--- config.mk ---
export PLATFORM = ihp-sg13g2
export DESIGN_NAME = alu_cmd_sequencer_flat
export DESIGN_NICKNAME = d
export VERILOG_FILES = /design/src/rtl/alu_cmd_sequencer_pkg.sv /design/src/rtl/alu_cmd_sequencer_if.sv /design/src/rtl/alu_cmd_sequencer_ref_model.sv /design/src/rtl/alu_cmd_sequencer.sv /design/src/flat_wrapper.sv
export SDC_FILE = /design/constraint.sdc
export NUM_CORES = 1
export LEC_CHECK = 0
export BUFFER_PORTS_ARGS = -buffer_cell sg13g2_buf_1
export CAP_MARGIN = 20
export CORE_AREA = 20 20 148 113
export CTS_BUF_LIST = sg13g2_buf_8
export DETAILED_ROUTE_END_ITERATION = 7
export DIE_AREA = 0 0 168 133
export MAX_ROUTING_LAYER = Metal4
export PLACE_DENSITY_LB_ADDON = 0.25
export REMOVE_ABC_BUFFERS = 1
export SYNTH_ARGS = -nofsm -noshare
export SYNTH_HDL_FRONTEND = slang
export SYNTH_SLANG_ARGS = --single-unit
--- constraint.sdc ---
create_clock -name clk -period 2.35 [get_ports clk]
set_input_delay 0.3525 -clock clk [delete_from_list [all_inputs] [get_ports clk]]
set_output_delay 0.3525 -clock clk [all_outputs]
set_load 0.05 [all_outputs]
--- src/rtl/alu_cmd_sequencer_pkg.sv ---
// Shared definitions for the ALU command sequencer: widths, opcodes,
// sequencer state encoding and small opcode classification helpers.
package alu_defs;

  localparam int ALU_W = 4;
  localparam int OP_W  = 3;

  localparam logic [OP_W-1:0] OP_SUB = 3'd0;
  localparam logic [OP_W-1:0] OP_ADD = 3'd1;
  localparam logic [OP_W-1:0] OP_NOT = 3'd2;
  localparam logic [OP_W-1:0] OP_OR  = 3'd3;
  localparam logic [OP_W-1:0] OP_AND = 3'd4;

  typedef enum logic [1:0] {
    ST_IDLE    = 2'd0,
    ST_SETTLE  = 2'd1,
    ST_CAPTURE = 2'd2,
    ST_RESP    = 2'd3
  } seq_state_e;

  function automatic logic op_is_legal(input logic [OP_W-1:0] op);
    return (op <= OP_AND);
  endfunction

  // Only the arithmetic ops produce a meaningful overflow flag.
  function automatic logic op_has_ov(input logic [OP_W-1:0] op);
    return (op == OP_SUB) || (op == OP_ADD);
  endfunction

endpackage

--- src/rtl/alu_cmd_sequencer_if.sv ---
// Command, ALU-drive and response signals of the sequencer, with a slave view
// for the sequencer and a master view for the controller plus ALU side.
interface alu_cmd_sequencer_if #(
  parameter int CNT_W = 8
);
  import alu_defs::*;

  logic              cmd_valid;
  logic              cmd_ready;
  logic [OP_W-1:0]   cmd_op;
  logic [ALU_W-1:0]  cmd_a;
  logic [ALU_W-1:0]  cmd_b;

  logic [ALU_W-1:0]  alu_a;
  logic [ALU_W-1:0]  alu_b;
  logic [OP_W-1:0]   alu_OpCode;
  logic [ALU_W-1:0]  alu_r;
  logic              alu_OVFlag;

  logic              rsp_valid;
  logic              rsp_ready;
  logic [ALU_W-1:0]  rsp_r;
  logic              rsp_ov;
  logic              rsp_err;
  logic              rsp_mismatch;
  logic [CNT_W-1:0]  mismatch_count;

  modport slave (
    input  cmd_valid, cmd_op, cmd_a, cmd_b,
    input  alu_r, alu_OVFlag,
    input  rsp_ready,
    output cmd_ready,
    output alu_a, alu_b, alu_OpCode,
    output rsp_valid, rsp_r, rsp_ov, rsp_err, rsp_mismatch, mismatch_count
  );

  modport master (
    output cmd_valid, cmd_op, cmd_a, cmd_b,
    output alu_r, alu_OVFlag,
    output rsp_ready,
    input  cmd_ready,
    input  alu_a, alu_b, alu_OpCode,
    input  rsp_valid, rsp_r, rsp_ov, rsp_err, rsp_mismatch, mismatch_count
  );

endinterface

--- src/rtl/alu_cmd_sequencer_ref_model.sv ---
// Combinational reference for the 4-bit ALU: expected result, expected
// carry/borrow and opcode legality.
module alu_ref_model
  import alu_defs::*;
(
  input  logic [OP_W-1:0]  i_op,
  input  logic [ALU_W-1:0] i_a,
  input  logic [ALU_W-1:0] i_b,
  output logic [ALU_W-1:0] o_exp_r,
  output logic             o_exp_ov,
  output logic             o_legal
);

  logic [ALU_W:0] w_wide;

  // One extra bit carries the ADD carry or the SUB borrow.
  always_comb begin
    w_wide  = '0;
    o_legal = 1'b1;
    case (i_op)
      OP_SUB:  w_wide = {1'b0, i_a} - {1'b0, i_b};
      OP_ADD:  w_wide = {1'b0, i_a} + {1'b0, i_b};
      OP_NOT:  w_wide = {1'b0, ~i_a};
      OP_OR:   w_wide = {1'b0, i_a | i_b};
      OP_AND:  w_wide = {1'b0, i_a & i_b};
      default: begin
        w_wide  = '0;
        o_legal = 1'b0;
      end
    endcase
    o_exp_r  = w_wide[ALU_W-1:0];
    o_exp_ov = w_wide[ALU_W];
  end

endmodule

--- src/rtl/alu_cmd_sequencer.sv ---
// Sequencer that drives the combinational ALU, lets it settle, captures and
// checks its result, and returns it over a valid/ready response channel.
module alu_cmd_sequencer
  import alu_defs::*;
#(
  parameter int SETTLE_CYCLES = 2,
  parameter int CNT_W         = 8
) (
  input logic               clk,
  input logic               rst_n,
  alu_cmd_sequencer_if.slave bus
);

  localparam logic [3:0]       SETTLE_LOAD = 4'(SETTLE_CYCLES - 1);
  localparam logic [CNT_W-1:0] CNT_MAX     = {CNT_W{1'b1}};

  seq_state_e        r_state, w_state_nxt;
  logic [3:0]        r_settle_cnt, w_settle_cnt_nxt;
  logic              r_illegal, w_illegal_nxt;
  logic              r_cmd_ready, w_cmd_ready_nxt;
  logic [ALU_W-1:0]  r_alu_a, w_alu_a_nxt;
  logic [ALU_W-1:0]  r_alu_b, w_alu_b_nxt;
  logic [OP_W-1:0]   r_alu_op, w_alu_op_nxt;
  logic              r_rsp_valid, w_rsp_valid_nxt;
  logic [ALU_W-1:0]  r_rsp_r, w_rsp_r_nxt;
  logic              r_rsp_ov, w_rsp_ov_nxt;
  logic              r_rsp_err, w_rsp_err_nxt;
  logic              r_rsp_mismatch, w_rsp_mismatch_nxt;
  logic [CNT_W-1:0]  r_mismatch_count, w_mismatch_count_nxt;

  logic              w_accept;
  logic              w_rsp_hs;
  logic [ALU_W-1:0]  w_exp_r;
  logic              w_exp_ov;
  logic              w_exp_legal;
  logic              w_mismatch;

  assign w_accept = bus.cmd_valid & r_cmd_ready;
  assign w_rsp_hs = r_rsp_valid & bus.rsp_ready;

  alu_ref_model u_ref (
    .i_op     (r_alu_op),
    .i_a      (r_alu_a),
    .i_b      (r_alu_b),
    .o_exp_r  (w_exp_r),
    .o_exp_ov (w_exp_ov),
    .o_legal  (w_exp_legal)
  );

  // Overflow is only meaningful (and only compared) for SUB and ADD.
  assign w_mismatch = (bus.alu_r != w_exp_r) |
                      (op_has_ov(r_alu_op) & (bus.alu_OVFlag != w_exp_ov));

  // State register.
  always_ff @(posedge clk) begin
    if (!rst_n) begin
      r_state <= ST_IDLE;
    end else begin
      r_state <= w_state_nxt;
    end
  end

  // Next-state logic; illegal ops skip settling and pass through CAPTURE
  // only to line the error response up one cycle after the accept.
  always_comb begin
    w_state_nxt = r_state;
    case (r_state)
      ST_IDLE: begin
        if (w_accept) begin
          w_state_nxt = op_is_legal(bus.cmd_op) ? ST_SETTLE : ST_CAPTURE;
        end else begin
          w_state_nxt = ST_IDLE;
        end
      end
      ST_SETTLE: begin
        if (r_settle_cnt == 4'd0) begin
          w_state_nxt = ST_CAPTURE;
        end else begin
          w_state_nxt = ST_SETTLE;
        end
      end
      ST_CAPTURE: w_state_nxt = ST_RESP;
      ST_RESP: begin
        if (w_rsp_hs) begin
          w_state_nxt = ST_IDLE;
        end else begin
          w_state_nxt = ST_RESP;
        end
      end
      default: w_state_nxt = ST_IDLE;
    endcase
  end

  // Next values of every registered output and datapath register.
  always_comb begin
    w_cmd_ready_nxt      = (w_state_nxt == ST_IDLE);
    w_settle_cnt_nxt     = r_settle_cnt;
    w_illegal_nxt        = r_illegal;
    w_alu_a_nxt          = r_alu_a;
    w_alu_b_nxt          = r_alu_b;
    w_alu_op_nxt         = r_alu_op;
    w_rsp_valid_nxt      = r_rsp_valid;
    w_rsp_r_nxt          = r_rsp_r;
    w_rsp_ov_nxt         = r_rsp_ov;
    w_rsp_err_nxt        = r_rsp_err;
    w_rsp_mismatch_nxt   = r_rsp_mismatch;
    w_mismatch_count_nxt = r_mismatch_count;
    case (r_state)
      ST_IDLE: begin
        if (w_accept && op_is_legal(bus.cmd_op)) begin
          w_alu_a_nxt      = bus.cmd_a;
          w_alu_b_nxt      = bus.cmd_b;
          w_alu_op_nxt     = bus.cmd_op;
          w_settle_cnt_nxt = SETTLE_LOAD;
          w_illegal_nxt    = 1'b0;
        end else if (w_accept) begin
          w_illegal_nxt    = 1'b1;
        end else begin
          w_illegal_nxt    = r_illegal;
        end
      end
      ST_SETTLE: begin
        if (r_settle_cnt != 4'd0) begin
          w_settle_cnt_nxt = r_settle_cnt - 4'd1;
        end else begin
          w_settle_cnt_nxt = r_settle_cnt;
        end
      end
      ST_CAPTURE: begin
        w_rsp_valid_nxt = 1'b1;
        if (r_illegal || !w_exp_legal) begin
          w_rsp_r_nxt        = 4'd0;
          w_rsp_ov_nxt       = 1'b0;
          w_rsp_err_nxt      = 1'b1;
          w_rsp_mismatch_nxt = 1'b0;
        end else begin
          w_rsp_r_nxt        = bus.alu_r;
          w_rsp_ov_nxt       = op_has_ov(r_alu_op) ? bus.alu_OVFlag : 1'b0;
          w_rsp_err_nxt      = 1'b0;
          w_rsp_mismatch_nxt = w_mismatch;
          if (w_mismatch && (r_mismatch_count != CNT_MAX)) begin
            w_mismatch_count_nxt = r_mismatch_count + CNT_W'(1);
          end else begin
            w_mismatch_count_nxt = r_mismatch_count;
          end
        end
      end
      ST_RESP: begin
        if (w_rsp_hs) begin
          w_rsp_valid_nxt = 1'b0;
        end else begin
          w_rsp_valid_nxt = 1'b1;
        end
      end
      default: begin
        w_rsp_valid_nxt = 1'b0;
      end
    endcase
  end

  // Output and datapath registers; reset clears every visible output.
  always_ff @(posedge clk) begin
    if (!rst_n) begin
      r_cmd_ready      <= 1'b0;
      r_settle_cnt     <= 4'd0;
      r_illegal        <= 1'b0;
      r_alu_a          <= '0;
      r_alu_b          <= '0;
      r_alu_op         <= '0;
      r_rsp_valid      <= 1'b0;
      r_rsp_r          <= '0;
      r_rsp_ov         <= 1'b0;
      r_rsp_err        <= 1'b0;
      r_rsp_mismatch   <= 1'b0;
      r_mismatch_count <= '0;
    end else begin
      r_cmd_ready      <= w_cmd_ready_nxt;
      r_settle_cnt     <= w_settle_cnt_nxt;
      r_illegal        <= w_illegal_nxt;
      r_alu_a          <= w_alu_a_nxt;
      r_alu_b          <= w_alu_b_nxt;
      r_alu_op         <= w_alu_op_nxt;
      r_rsp_valid      <= w_rsp_valid_nxt;
      r_rsp_r          <= w_rsp_r_nxt;
      r_rsp_ov         <= w_rsp_ov_nxt;
      r_rsp_err        <= w_rsp_err_nxt;
      r_rsp_mismatch   <= w_rsp_mismatch_nxt;
      r_mismatch_count <= w_mismatch_count_nxt;
    end
  end

  assign bus.cmd_ready      = r_cmd_ready;
  assign bus.alu_a          = r_alu_a;
  assign bus.alu_b          = r_alu_b;
  assign bus.alu_OpCode     = r_alu_op;
  assign bus.rsp_valid      = r_rsp_valid;
  assign bus.rsp_r          = r_rsp_r;
  assign bus.rsp_ov         = r_rsp_ov;
  assign bus.rsp_err        = r_rsp_err;
  assign bus.rsp_mismatch   = r_rsp_mismatch;
  assign bus.mismatch_count = r_mismatch_count;

endmodule

--- src/flat_wrapper.sv ---
// flat-port wrapper written by rule: the top's interface ports become plain ports
module alu_cmd_sequencer_flat import alu_defs::*;
#(
  parameter int SETTLE_CYCLES = 2,
  parameter int CNT_W         = 8
)
  (clk, rst_n, bus_cmd_valid, bus_cmd_op, bus_cmd_a, bus_cmd_b, bus_alu_r, bus_alu_OVFlag, bus_rsp_ready, bus_cmd_ready, bus_alu_a, bus_alu_b, bus_alu_OpCode, bus_rsp_valid, bus_rsp_r, bus_rsp_ov, bus_rsp_err, bus_rsp_mismatch, bus_mismatch_count);
  alu_cmd_sequencer_if #(.CNT_W(CNT_W)) bus_i ();
  input logic clk;
  input logic rst_n;
  input wire logic [$bits(bus_i.cmd_valid)-1:0] bus_cmd_valid;
  input wire logic [$bits(bus_i.cmd_op)-1:0] bus_cmd_op;
  input wire logic [$bits(bus_i.cmd_a)-1:0] bus_cmd_a;
  input wire logic [$bits(bus_i.cmd_b)-1:0] bus_cmd_b;
  input wire logic [$bits(bus_i.alu_r)-1:0] bus_alu_r;
  input wire logic [$bits(bus_i.alu_OVFlag)-1:0] bus_alu_OVFlag;
  input wire logic [$bits(bus_i.rsp_ready)-1:0] bus_rsp_ready;
  output wire logic [$bits(bus_i.cmd_ready)-1:0] bus_cmd_ready;
  output wire logic [$bits(bus_i.alu_a)-1:0] bus_alu_a;
  output wire logic [$bits(bus_i.alu_b)-1:0] bus_alu_b;
  output wire logic [$bits(bus_i.alu_OpCode)-1:0] bus_alu_OpCode;
  output wire logic [$bits(bus_i.rsp_valid)-1:0] bus_rsp_valid;
  output wire logic [$bits(bus_i.rsp_r)-1:0] bus_rsp_r;
  output wire logic [$bits(bus_i.rsp_ov)-1:0] bus_rsp_ov;
  output wire logic [$bits(bus_i.rsp_err)-1:0] bus_rsp_err;
  output wire logic [$bits(bus_i.rsp_mismatch)-1:0] bus_rsp_mismatch;
  output wire logic [$bits(bus_i.mismatch_count)-1:0] bus_mismatch_count;
  assign bus_i.cmd_valid = bus_cmd_valid;
  assign bus_i.cmd_op = bus_cmd_op;
  assign bus_i.cmd_a = bus_cmd_a;
  assign bus_i.cmd_b = bus_cmd_b;
  assign bus_i.alu_r = bus_alu_r;
  assign bus_i.alu_OVFlag = bus_alu_OVFlag;
  assign bus_i.rsp_ready = bus_rsp_ready;
  assign bus_cmd_ready = bus_i.cmd_ready;
  assign bus_alu_a = bus_i.alu_a;
  assign bus_alu_b = bus_i.alu_b;
  assign bus_alu_OpCode = bus_i.alu_OpCode;
  assign bus_rsp_valid = bus_i.rsp_valid;
  assign bus_rsp_r = bus_i.rsp_r;
  assign bus_rsp_ov = bus_i.rsp_ov;
  assign bus_rsp_err = bus_i.rsp_err;
  assign bus_rsp_mismatch = bus_i.rsp_mismatch;
  assign bus_mismatch_count = bus_i.mismatch_count;
  alu_cmd_sequencer #(.SETTLE_CYCLES(SETTLE_CYCLES), .CNT_W(CNT_W)) u_core (.clk(clk), .rst_n(rst_n), .bus(bus_i));
endmodule
==> results.py, run 1 <==
metrics = {
    "outcome": {
        "status": "finished, final reports clean",
    },
    "detailed_routing": {
        "drt-total-wl_um": 9860,
        "via_per_inst": 5.87,
        "dr.pass1.iters": 4,
        "initialDrtViolationCount": 187,
        "drc": 0,
        "postRouteAntennaNets": 0,
        "vias": 2507,
        "routedWlPerCell_um": 23.1,
    },
    "clocking": {
        "cts_tree": "done",
        "cts.sinks": 35,
        "cts-hold-fix-buffers": 0,
        "cts_made_buffers": 9,
        "h-tree-depth": 3,
        "clk_latency_ns": 0.17,
        "clkTransAtPathRegs_ns": 0.03,
        "post_cts_resize_count": 0,
        "clockRootBuffer": "buf_8",
        "cts_buffer_depth": 2,
        "cts_setup_buffers": 0,
    },
    "global_route": {
        "grt_start_max_net_pins": 9,
        "grt_pass1_wl_um": 16200,
        "track_usage_pct": 8.82,
        "grt_pass1_vias": 2700,
        "grt_overflow_total": 0,
        "antenna_found_initial": 0,
    },
    "flow_run": {
        "cap_violations": 0,
    },
    "synth": {
        "synth_flop_cell": "dfrbpq_1",
        "synth-seq-cells": 35,
        "ys_seq_area_share_pct": 38.3,
        "ys.warnings.count": 1,
        "ys_types": 34,
        "netlist_area_um2": 4470,
        "synth_cells": 327,
        "syn_avg_cell_area_um2": 13.7,
    },
    "sta": {
        "worst_slew_pin_slew_ns": 0.402,
        "slew_headroom_pct": 84.0,
        "fin_crit_ns": 2.12,
        "setup_violations": 0,
        "fin_worst_skew_ns": 0.00208,
        "period_share_pct": 90.0,
        "hold_ws_ns": 0.307,
        "drv_fanout": 0,
        "fmax_ghz": 0.473,
        "setup-tns-final_ns": 0,
        "rsz0062_at_grt": "no",
        "hold_violations": 0,
        "report.final.slew_viol_count": 0,
    },
    "cells_and_area": {
        "final_common_cell": "buf_1",
        "final_core_util_pct": 47.7,
        "syn_to_final_growth_pct": 18.3,
        "drive_gt1_share_pct": 3.51,
        "antenna_cells": 0,
        "fin_nets": 444,
        "n_fill_cell": 714,
        "final_cell_mix": "73 x buf_1, 36 x nor2_1, 35 x dfrbpq_1, 35 x tiehi, 32 x nand2_1",
    },
    "power": {
        "switching_share_pct": 25.1,
        "intPower_mw": 1.27,
        "clkPwrFrac_pct": 27.3,
        "p_sw_mw": 0.426,
        "p_total_mw": 1.69,
        "comb_power_share_pct": 19.8,
        "power_density_nw_per_um2": 320,
        "ir_worst_vdd_mv": 2.51,
        "seqPwrFrac_pct": 52.9,
        "leakage_nw": 373,
    },
    "min_path": {
        "whs_path_depth": 2,
        "hold_class": "reg -> reg",
    },
    "floorplanning": {
        "taps": 0,
        "die-area_um2": 22300,
        "core.rowCount": 23,
        "io_pins": 48,
        "die_w_um": 168,
        "initial_core_util_pct": 40.3,
        "core_um2": 11100,
        "die_y_um": 133,
    },
    "place": {
        "place_congestion": 0.602,
        "port_buffers": 47,
        "hpwl_um": 7770,
    },
    "critical_path": {
        "reg2reg_depth": 11,
        "worstPathArrival_ns": 2.15,
        "worstPathCellList": "buf_1 > nand2_1 > nor2_1 > a221oi_1 > a221oi_1 > mux2_1 > and3_1 > nor4_2 > buf_1 > nor3_1 > a221oi_1",
        "cp_max_fo": 7,
        "crit_required_ns": 2.38,
        "slowest_stage": "a221oi_1",
        "critPathLaunchType": "register",
        "slowest_delay_ns": 0.32,
        "critPathMostFrequentCell": "a221oi_1",
        "crit_type": "reg -> reg",
        "crit_path_end_kind": "register",
    },
}
==> sequential cells by signal, summed over array words and instances, names as in the netlist <==
register / flops
u_core.bus.mismatch_count: 8
u_core.bus.rsp_valid: 1
u_core.bus.alu_a: 4
u_core.bus.rsp_mismatch: 1
u_core.bus.cmd_ready: 1
u_core.r_settle_cnt: 4
u_core.bus.alu_b: 4
u_core.r_state: 2
u_core.bus.rsp_r: 4
u_core.bus.rsp_ov: 1
u_core.r_illegal: 1
u_core.bus.rsp_err: 1
u_core.bus.alu_OpCode: 3
==> cells in the mapped netlist, drive strengths merged (12+ instances only) <==
library cell / n / area, um2
and2: 15 / 136
nand3: 15 / 136
nor3: 17 / 161
nor2: 37 / 272
inv: 16 / 87.1
a21oi: 26 / 236
dfrbpq: 35 / 1710
nand2: 33 / 243
a22oi: 12 / 130
buf: 23 / 214
o21ai: 18 / 163
==> power by group through the flow <==
stage          Sequential (mW)  Combinational, mW  Clock (mW)
2_1_floorplan            0.958              0.174           0
3_3_place_gp             0.900              0.328           0
3_5_place_dp             0.902              0.331           0
4_1_cts                  0.895              0.334       0.477
5_1_grt                  0.900              0.369       0.501
6_report                 0.896              0.335       0.462
==> critical path, delay by kind of cell (launching register included) <==
family,cells,cell delay [ns]
mux,1,0.24
simple gates,5,0.63
compound gates,3,0.55
flops,1,0.25
buf+inv,2,0.32
==> path summary, 6_finish.rpt <==
| path | to | startpoint | slack, ns |
|---|---|---|---|
| max | u_core.bus.mismatch_count[5] | u_core.bus.alu_b[0] | 0.23 |
| min | u_core.r_settle_cnt[2] | u_core.r_settle_cnt[2] | 0.31 |
| max reg2reg | u_core.bus.mismatch_count[5] | u_core.bus.alu_b[0] | 0.23 |
| min reg2reg | u_core.r_settle_cnt[2] | u_core.r_settle_cnt[2] | 0.31 |
==> through the flow <==
step / instances / cell area, um2 / setup WS, ns
after floorplan: 338 / 4510 / 0.129
after global placement: 413 / 5050 / 0.301
after detailed placement: 413 / 5050 / 0.288
after CTS: 427 / 5290 / 0.261
after global routing: 427 / 5290 / 0.0399
final: 427 / 5290 / 0.234
==> kinds of logic (layout without fill, tap and decap cells) <==
logic type,after synthesis,after routing,share of synthesized area [%]
compound gates,66,66,15.0
xor+xnor,7,7,2.27
buf+inv,39,105,6.73
flops,35,35,38.3
mux,7,7,2.84
other cells,1,35,0.162
simple gates,172,172,34.6
==> cell type report <==
cell class / instances / area (um2) / area share, %
multi-input combinational: 252 / 2450 / 46.3
clock inverter: 5 / 27.2 / 0.514
timing repair buffer: 75 / 548 / 10.4
clock buffer: 9 / 212 / 4.01
tie: 35 / 254 / 4.80
inverter: 16 / 87.1 / 1.65
sequential: 35 / 1710 / 32.4
==> metal layers <==
metal	track usage (%)	wire length, um
Metal2	14.9	4810
Metal3	10.9	4840
Metal5	-	0
Metal4	0	216
Note: power is estimated with default switching activity, not from simulation.
==> run 2: changes to the inputs <==
--- a/config.mk
+++ b/config.mk
@@ -7,10 +7,10 @@
 export LEC_CHECK = 0
 export BUFFER_PORTS_ARGS = -buffer_cell sg13g2_buf_1
 export CAP_MARGIN = 20
-export CORE_AREA = 20 20 148 113
+export CORE_AREA = 18 18 146 111
 export CTS_BUF_LIST = sg13g2_buf_8
 export DETAILED_ROUTE_END_ITERATION = 7
-export DIE_AREA = 0 0 168 133
+export DIE_AREA = 0 0 164 129
 export MAX_ROUTING_LAYER = Metal4
 export PLACE_DENSITY_LB_ADDON = 0.25
 export REMOVE_ABC_BUFFERS = 1
==> results.py, run 2 (synthesis gave the netlist of run 1 again) <==
metrics = {
    "sta": {
        "drv_fanout": 0,
        "fmax_ghz": 0.470,
        "hold_violations": 0,
        "rsz0062_at_grt": "no",
        "fin_worst_skew_ns": 0.00217,
        "setup_violations": 0,
        "fin_crit_ns": 2.13,
        "period_share_pct": 90.5,
        "worst_slew_pin_slew_ns": 0.373,
        "setup-tns-final_ns": 0,
        "slew_headroom_pct": 85.1,
        "report.final.slew_viol_count": 0,
    },
    "critical_path": {
        "worstPathCellList": "buf_1 > or2_1 > nor3_1 > a221oi_1 > a221oi_1 > buf_2 > mux2_1 > and3_1 > nor4_2 > buf_1 > nor3_1 > mux2_1",
        "reg2reg_slack_ns": 0.22,
        "crit_path_end_kind": "register",
        "crit_type": "reg -> reg",
        "crit_required_ns": 2.40,
        "r2r_end": "u_core.bus.mismatch_count[3]",
        "worstReg2RegStart": "u_core.bus.alu_OpCode[2]",
        "cp_max_fo": 8,
        "slowest_delay_ns": 0.23,
        "worstPathArrival_ns": 2.18,
        "critPathLaunchType": "register",
        "reg2reg_depth": 12,
        "slowest_stage": "or2_1",
    },
    "power": {
        "leakage_nw": 408,
        "ir_worst_vdd_mv": 1.93,
        "power_density_nw_per_um2": 319,
    },
    "cells_and_area": {
        "antenna_cells": 0,
        "drive_gt1_share_pct": 3.26,
        "n_fill_cell": 726,
        "final_common_cell": "buf_1",
        "syn_to_final_growth_pct": 18.8,
        "largest_reg_flops": 8,
        "final_cell_mix": "77 x buf_1, 36 x nor2_1, 35 x dfrbpq_1, 35 x tiehi, 32 x nand2_1",
        "stdcell_count": 430,
        "fin_nets": 447,
    },
    "clocking": {
        "cts_tree": "done",
        "cts.sinks": 35,
        "clk_latency_ns": 0.17,
        "h-tree-depth": 3,
        "cts-hold-fix-buffers": 0,
        "clockRootBuffer": "buf_8",
        "cts_buffer_depth": 2,
        "clkTransAtPathRegs_ns": 0.03,
        "cts_made_buffers": 9,
    },
    "detailed_routing": {
        "vias": 2513,
        "initialDrtViolationCount": 214,
        "routedWlPerCell_um": 22.2,
        "postRouteAntennaNets": 0,
        "drc": 0,
        "top_layer": "Metal4",
        "drt-total-wl_um": 9530,
        "wl_metal3_um": 4490,
        "dr.pass1.iters": 5,
        "wl_metal4_um": 191,
        "wl_metal2_um": 4850,
        "via_per_inst": 5.84,
    },
    "place": {
        "port_buffers": 47,
        "hpwl_um": 7550,
        "place_congestion": 0.609,
        "dp.cells": 413,
    },
    "global_route": {
        "grt_pass1_wl_um": 15700,
        "track_usage_pct": 8.99,
        "antenna_found_initial": 0,
        "grt_overflow_total": 0,
        "grt_pass1_vias": 2555,
        "grt_start_max_net_pins": 9,
    },
    "floorplanning": {
        "die-area_um2": 21200,
        "io_pins": 48,
        "initial_core_util_pct": 38.6,
        "die_y_um": 129,
        "taps": 0,
        "die_w_um": 164,
        "core_um2": 11600,
        "core.rowCount": 24,
    },
    "min_path": {
        "min_from": "u_core.bus.rsp_err",
        "whs_endpoint": "u_core.bus.rsp_err",
        "hold_class": "reg -> reg",
        "whs_path_depth": 2,
    },
    "flow_run": {
        "cap_violations": 0,
    },
    "outcome": {
        "status": "finished, final reports clean",
    },
}
==> run 2: changes by cell type in the layout (fill, tap and decap cells not counted) <==
cell	before	now
buf_1	73	77
buf_2	2	1
==> run 2: final cells by class <==
class / count / area [um2] / area share, %
Clock buffer: 9 / 212 / 4.00
Clock inverter: 5 / 27.2 / 0.512
Inverter: 16 / 87.1 / 1.64
Multi-Input combinational cell: 252 / 2450 / 46.1
Sequential cell: 35 / 1710 / 32.3
Tie cell: 35 / 254 / 4.78
Timing Repair Buffer: 78 / 568 / 10.7
==> run 2: worst max-delay path, delay by kind of cell, from the launching register on <==
kind	cells	cell delay, ns
buffers and inverters	3	0.46
and+or+nand+nor	5	0.74
muxes	2	0.31
AOI/OAI and AO/OA	2	0.29
DFF	1	0.21
==> run 2: routing by layer <==
metal / vias to the layer above / track usage [%]
Metal4: 0 / 0.0447
Metal3: 42 / 10.7
Metal5: - / -
Metal2: 1142 / 15.7
Metal1: 1329 / -
==> run 2: where the power goes <==
part | switching, mW | internal [mW]
Combinational | 0.219 | 0.115
Clock | 0.175 | 0.287
Sequential | 0.0307 | 0.865
Total | 0.425 | 1.27
==> run 2: worst max path at each step <==
stage / from / depth (start not counted) / slack [ns] / endpoint
after CTS: u_core.bus.alu_OpCode[2] / 11 / 0.15 / u_core.bus.mismatch_count[3]
final: u_core.bus.alu_OpCode[2] / 12 / 0.22 / u_core.bus.mismatch_count[3]
after floorplan: u_core.bus.alu_OpCode[0] / 9 / 0.13 / u_core.bus.mismatch_count[4]
after global placement: u_core.bus.alu_OpCode[2] / 11 / 0.22 / u_core.bus.mismatch_count[1]
after detailed placement: u_core.bus.alu_OpCode[2] / 11 / 0.16 / u_core.bus.mismatch_count[3]
after global routing: u_core.bus.alu_OpCode[2] / 13 / 0.03 / u_core.bus.mismatch_count[3]
==> run 2: repair_timing <==
| action | CTS | global route |
|---|---|---|
| hold endpoints to repair | 0 | 0 |
| endpoints found under the setup margin | 0 | 5 |
| setup buffers | 0 | 3 |
| resized for setup | 0 | 0 |
==> run 2: through the flow <==
| stage | instance area, um2 | util [%] | setup WS, ns | total power [mW] | hold WS [ns] |
|---|---|---|---|---|---|
| 3_5_place_dp | 5050 | 43.6 | 0.159 | 1.23 | 0.295 |
| 3_3_place_gp | 5050 | 43.6 | 0.216 | 1.23 | 0.289 |
| 5_1_grt | 5310 | 45.9 | 0.0286 | 1.78 | 0.326 |
| 4_1_cts | 5290 | 45.7 | 0.145 | 1.70 | 0.302 |
| 6_report | 5310 | 45.9 | 0.224 | 1.69 | 0.303 |
| 2_1_floorplan | 4510 | - | 0.129 | 1.13 | 0.282 |
==> run 3: changes to the inputs <==
--- a/config.mk
+++ b/config.mk
@@ -7,13 +7,15 @@
 export LEC_CHECK = 0
 export BUFFER_PORTS_ARGS = -buffer_cell sg13g2_buf_1
 export CAP_MARGIN = 20
-export CORE_AREA = 18 18 146 111
+export CORE_AREA = 18 18 144 109
 export CTS_BUF_LIST = sg13g2_buf_8
+export CTS_CLUSTER_SIZE = 8
 export DETAILED_ROUTE_END_ITERATION = 7
-export DIE_AREA = 0 0 164 129
+export DIE_AREA = 0 0 162 127
 export MAX_ROUTING_LAYER = Metal4
 export PLACE_DENSITY_LB_ADDON = 0.25
 export REMOVE_ABC_BUFFERS = 1
 export SYNTH_ARGS = -nofsm -noshare
 export SYNTH_HDL_FRONTEND = slang
+export SYNTH_HIERARCHICAL = 1
 export SYNTH_SLANG_ARGS = --single-unit
==> results.py, run 3 <==
metrics = {
    "clocking": {
        "cts.sinks": 35,
        "clk_latency_ns": 0.17,
        "clockRootBuffer": "buf_8",
        "cts_tree": "done",
        "clkTransAtPathRegs_ns": 0.03,
        "cts_buffer_depth": 2,
        "h-tree-depth": 3,
        "cts_made_buffers": 9,
    },
    "synth": {
        "synth-seq-cells": 35,
        "ys_seq_area_share_pct": 39.8,
        "synth_top_area_share_pct": 39.8,
        "ys_types": 34,
        "synth_compound_area_share_pct": 15.4,
        "netlist_area_um2": 4310,
        "yosys.area.top_type": "dfrbpq_1",
        "synth_flop_cell": "dfrbpq_1",
        "ys.warnings.count": 5,
        "synthMuxAreaShare_pct": 5.48,
        "yosysMostFrequentCell": "dfrbpq_1",
        "synthSimpleGateAreaFrac_pct": 27.3,
        "synth_area_leaders": "dfrbpq_1 40%, o21ai_1 5.7%, mux2_1 5.5%",
        "synthTopCellsByCount": "35 x dfrbpq_1, 32 x nor2_1, 27 x o21ai_1",
        "synth_comb_area_leader": "simple AND/OR/NAND/NOR gates",
        "syn_avg_cell_area_um2": 15.0,
        "synthXorXnorAreaFrac_pct": 3.37,
        "synth_cells": 287,
    },
    "floorplanning": {
        "core.rowCount": 23,
        "die_y_um": 127,
        "io_pins": 48,
        "core_um2": 10900,
        "taps": 0,
        "die_w_um": 162,
        "initial_core_util_pct": 39.4,
        "die-area_um2": 20600,
    },
    "flow_run": {
        "cap_violations": 0,
    },
    "cells_and_area": {
        "antenna_cells": 0,
        "fin_nets": 405,
        "final_core_util_pct": 46.1,
        "syn_to_final_growth_pct": 17.1,
        "largest_reg_flops": 8,
        "final_common_cell": "buf_1",
        "n_fill_cell": 689,
        "fin_area_um2": 5040,
        "drive_gt1_share_pct": 4.90,
        "final_cell_mix": "66 x buf_1, 35 x dfrbpq_1, 35 x tiehi, 32 x nor2_1, 27 x o21ai_1",
    },
    "sta": {
        "fmax_ghz": 0.460,
        "worst_slew_pin_slew_ns": 0.463,
        "slew_headroom_pct": 81.5,
        "drv_fanout": 0,
        "fin_crit_ns": 2.18,
        "hold_ws_ns": 0.299,
        "period_share_pct": 92.6,
        "setup-tns-final_ns": 0,
        "hold_violations": 0,
        "final.setup.worst_slack_ns": 0.175,
        "setup_violations": 0,
        "fin_worst_skew_ns": 0.00398,
        "report.final.slew_viol_count": 0,
    },
    "global_route": {
        "gr-usage-metal2_pct": 14.0,
        "grt_start_max_net_pins": 9,
        "grtUsagemetal3_pct": 10.4,
        "track_usage_pct": 8.38,
        "grt_pass1_vias": 2300,
        "grt_overflow_total": 0,
        "grt_pass1_wl_um": 14100,
        "grt.busiest_layer": "Metal2",
        "metal4_usage_pct": 0.0902,
        "antenna_found_initial": 0,
    },
    "critical_path": {
        "cp_max_fo": 7,
        "crit_path_end_kind": "register",
        "worstPathArrival_ns": 2.22,
        "critPathLaunchType": "register",
        "crit_type": "reg -> reg",
        "crit_required_ns": 2.39,
    },
    "power": {
        "power_density_nw_per_um2": 331,
        "leakage_nw": 385,
        "ir_worst_vdd_mv": 12.4,
    },
    "place": {
        "pre_cts_ws_ns": 0.135,
        "place_area_um2": 4790,
        "port_buffers": 47,
        "hpwl_um": 7190,
        "place_congestion": 0.606,
    },
    "detailed_routing": {
        "drc": 0,
        "initialDrtViolationCount": 89,
        "via_per_inst": 5.74,
        "routedWlPerCell_um": 22.9,
        "vias": 2229,
        "drt-total-wl_um": 8900,
        "dr.pass1.iters": 4,
        "postRouteAntennaNets": 0,
    },
    "outcome": {
        "status": "finished, final reports clean",
    },
    "min_path": {
        "hold_class": "reg -> reg",
    },
}
run 3: cell type report:
cell class,instances,area [um2],area share [%]
multi-input cells,218,2220,44.0
inverters,17,105,2.09
clock buffers,9,212,4.21
flip-flops and latches,35,1710,34.0
clock inverters,5,27.2,0.540
repair buffers,69,512,10.1
tie cells,35,254,5.04
run 3: logic make-up after synthesis:
kind of cell,after synthesis
other cells,1
buf+inv,33
flops,35
mux,13
compound gates,67
xor+xnor,10
simple gates,128
run 3: metal layers:
layer / wire [um] / vias to the layer above / part of all wire [%]
Metal3: 4160 / 48 / 47
Metal2: 4470 / 978 / 50
Metal5: 0 / - / 0
Metal4: 265 / 0 / 3.0
Metal1: - / 1203 / -
run 3: report_power, final:
part	total, mW	internal [mW]	switching (mW)
clock network	0.457	0.287	0.170
registers	0.896	0.865	0.0312
logic	0.317	0.114	0.203
total	1.67	1.27	0.404
run 3: final timing paths:
kind,start,to,slack [ns],cells past startpoint
worst max-delay path,u_core/bus.alu_a[1],u_core/bus.mismatch_count[3],0.17,16
worst min-delay path,u_core/bus.rsp_ov,u_core/bus.rsp_ov,0.30,2
worst max register to register,u_core/bus.alu_a[1],u_core/bus.mismatch_count[3],0.17,16
worst min register to register,u_core/bus.rsp_ov,u_core/bus.rsp_ov,0.30,2
run 3: stage by stage:
step	std cells	total power, mW
floorplan	305	1.13
global placement	372	1.21
detailed placement	372	1.22
CTS	386	1.68
global route	388	1.75
finish	388	1.67
run 3: what timing repair did:
action | in CTS | in global routing
hold buffers | 0 | 0
endpoints found under the hold margin | 0 | 0
setup endpoints to repair | 0 | 5
gates resized for setup | 0 | 1
setup buffers | 0 | 2
run 3: critical path: stages, from the launching register on:
cell and delay, ns:
dfrbpq_1 0.24, buf_1 0.14, buf_1 0.13, inv_1 0.07, nand3_1 0.10, o21ai_1 0.11, a221oi_1 0.07, buf_2 0.12
buf_1 0.07, o21ai_1 0.10, and4_1 0.18, xor2_1 0.10, nand2_1 0.10, a221oi_1 0.20, buf_2 0.17, nand3_1 0.09
a21oi_1 0.08
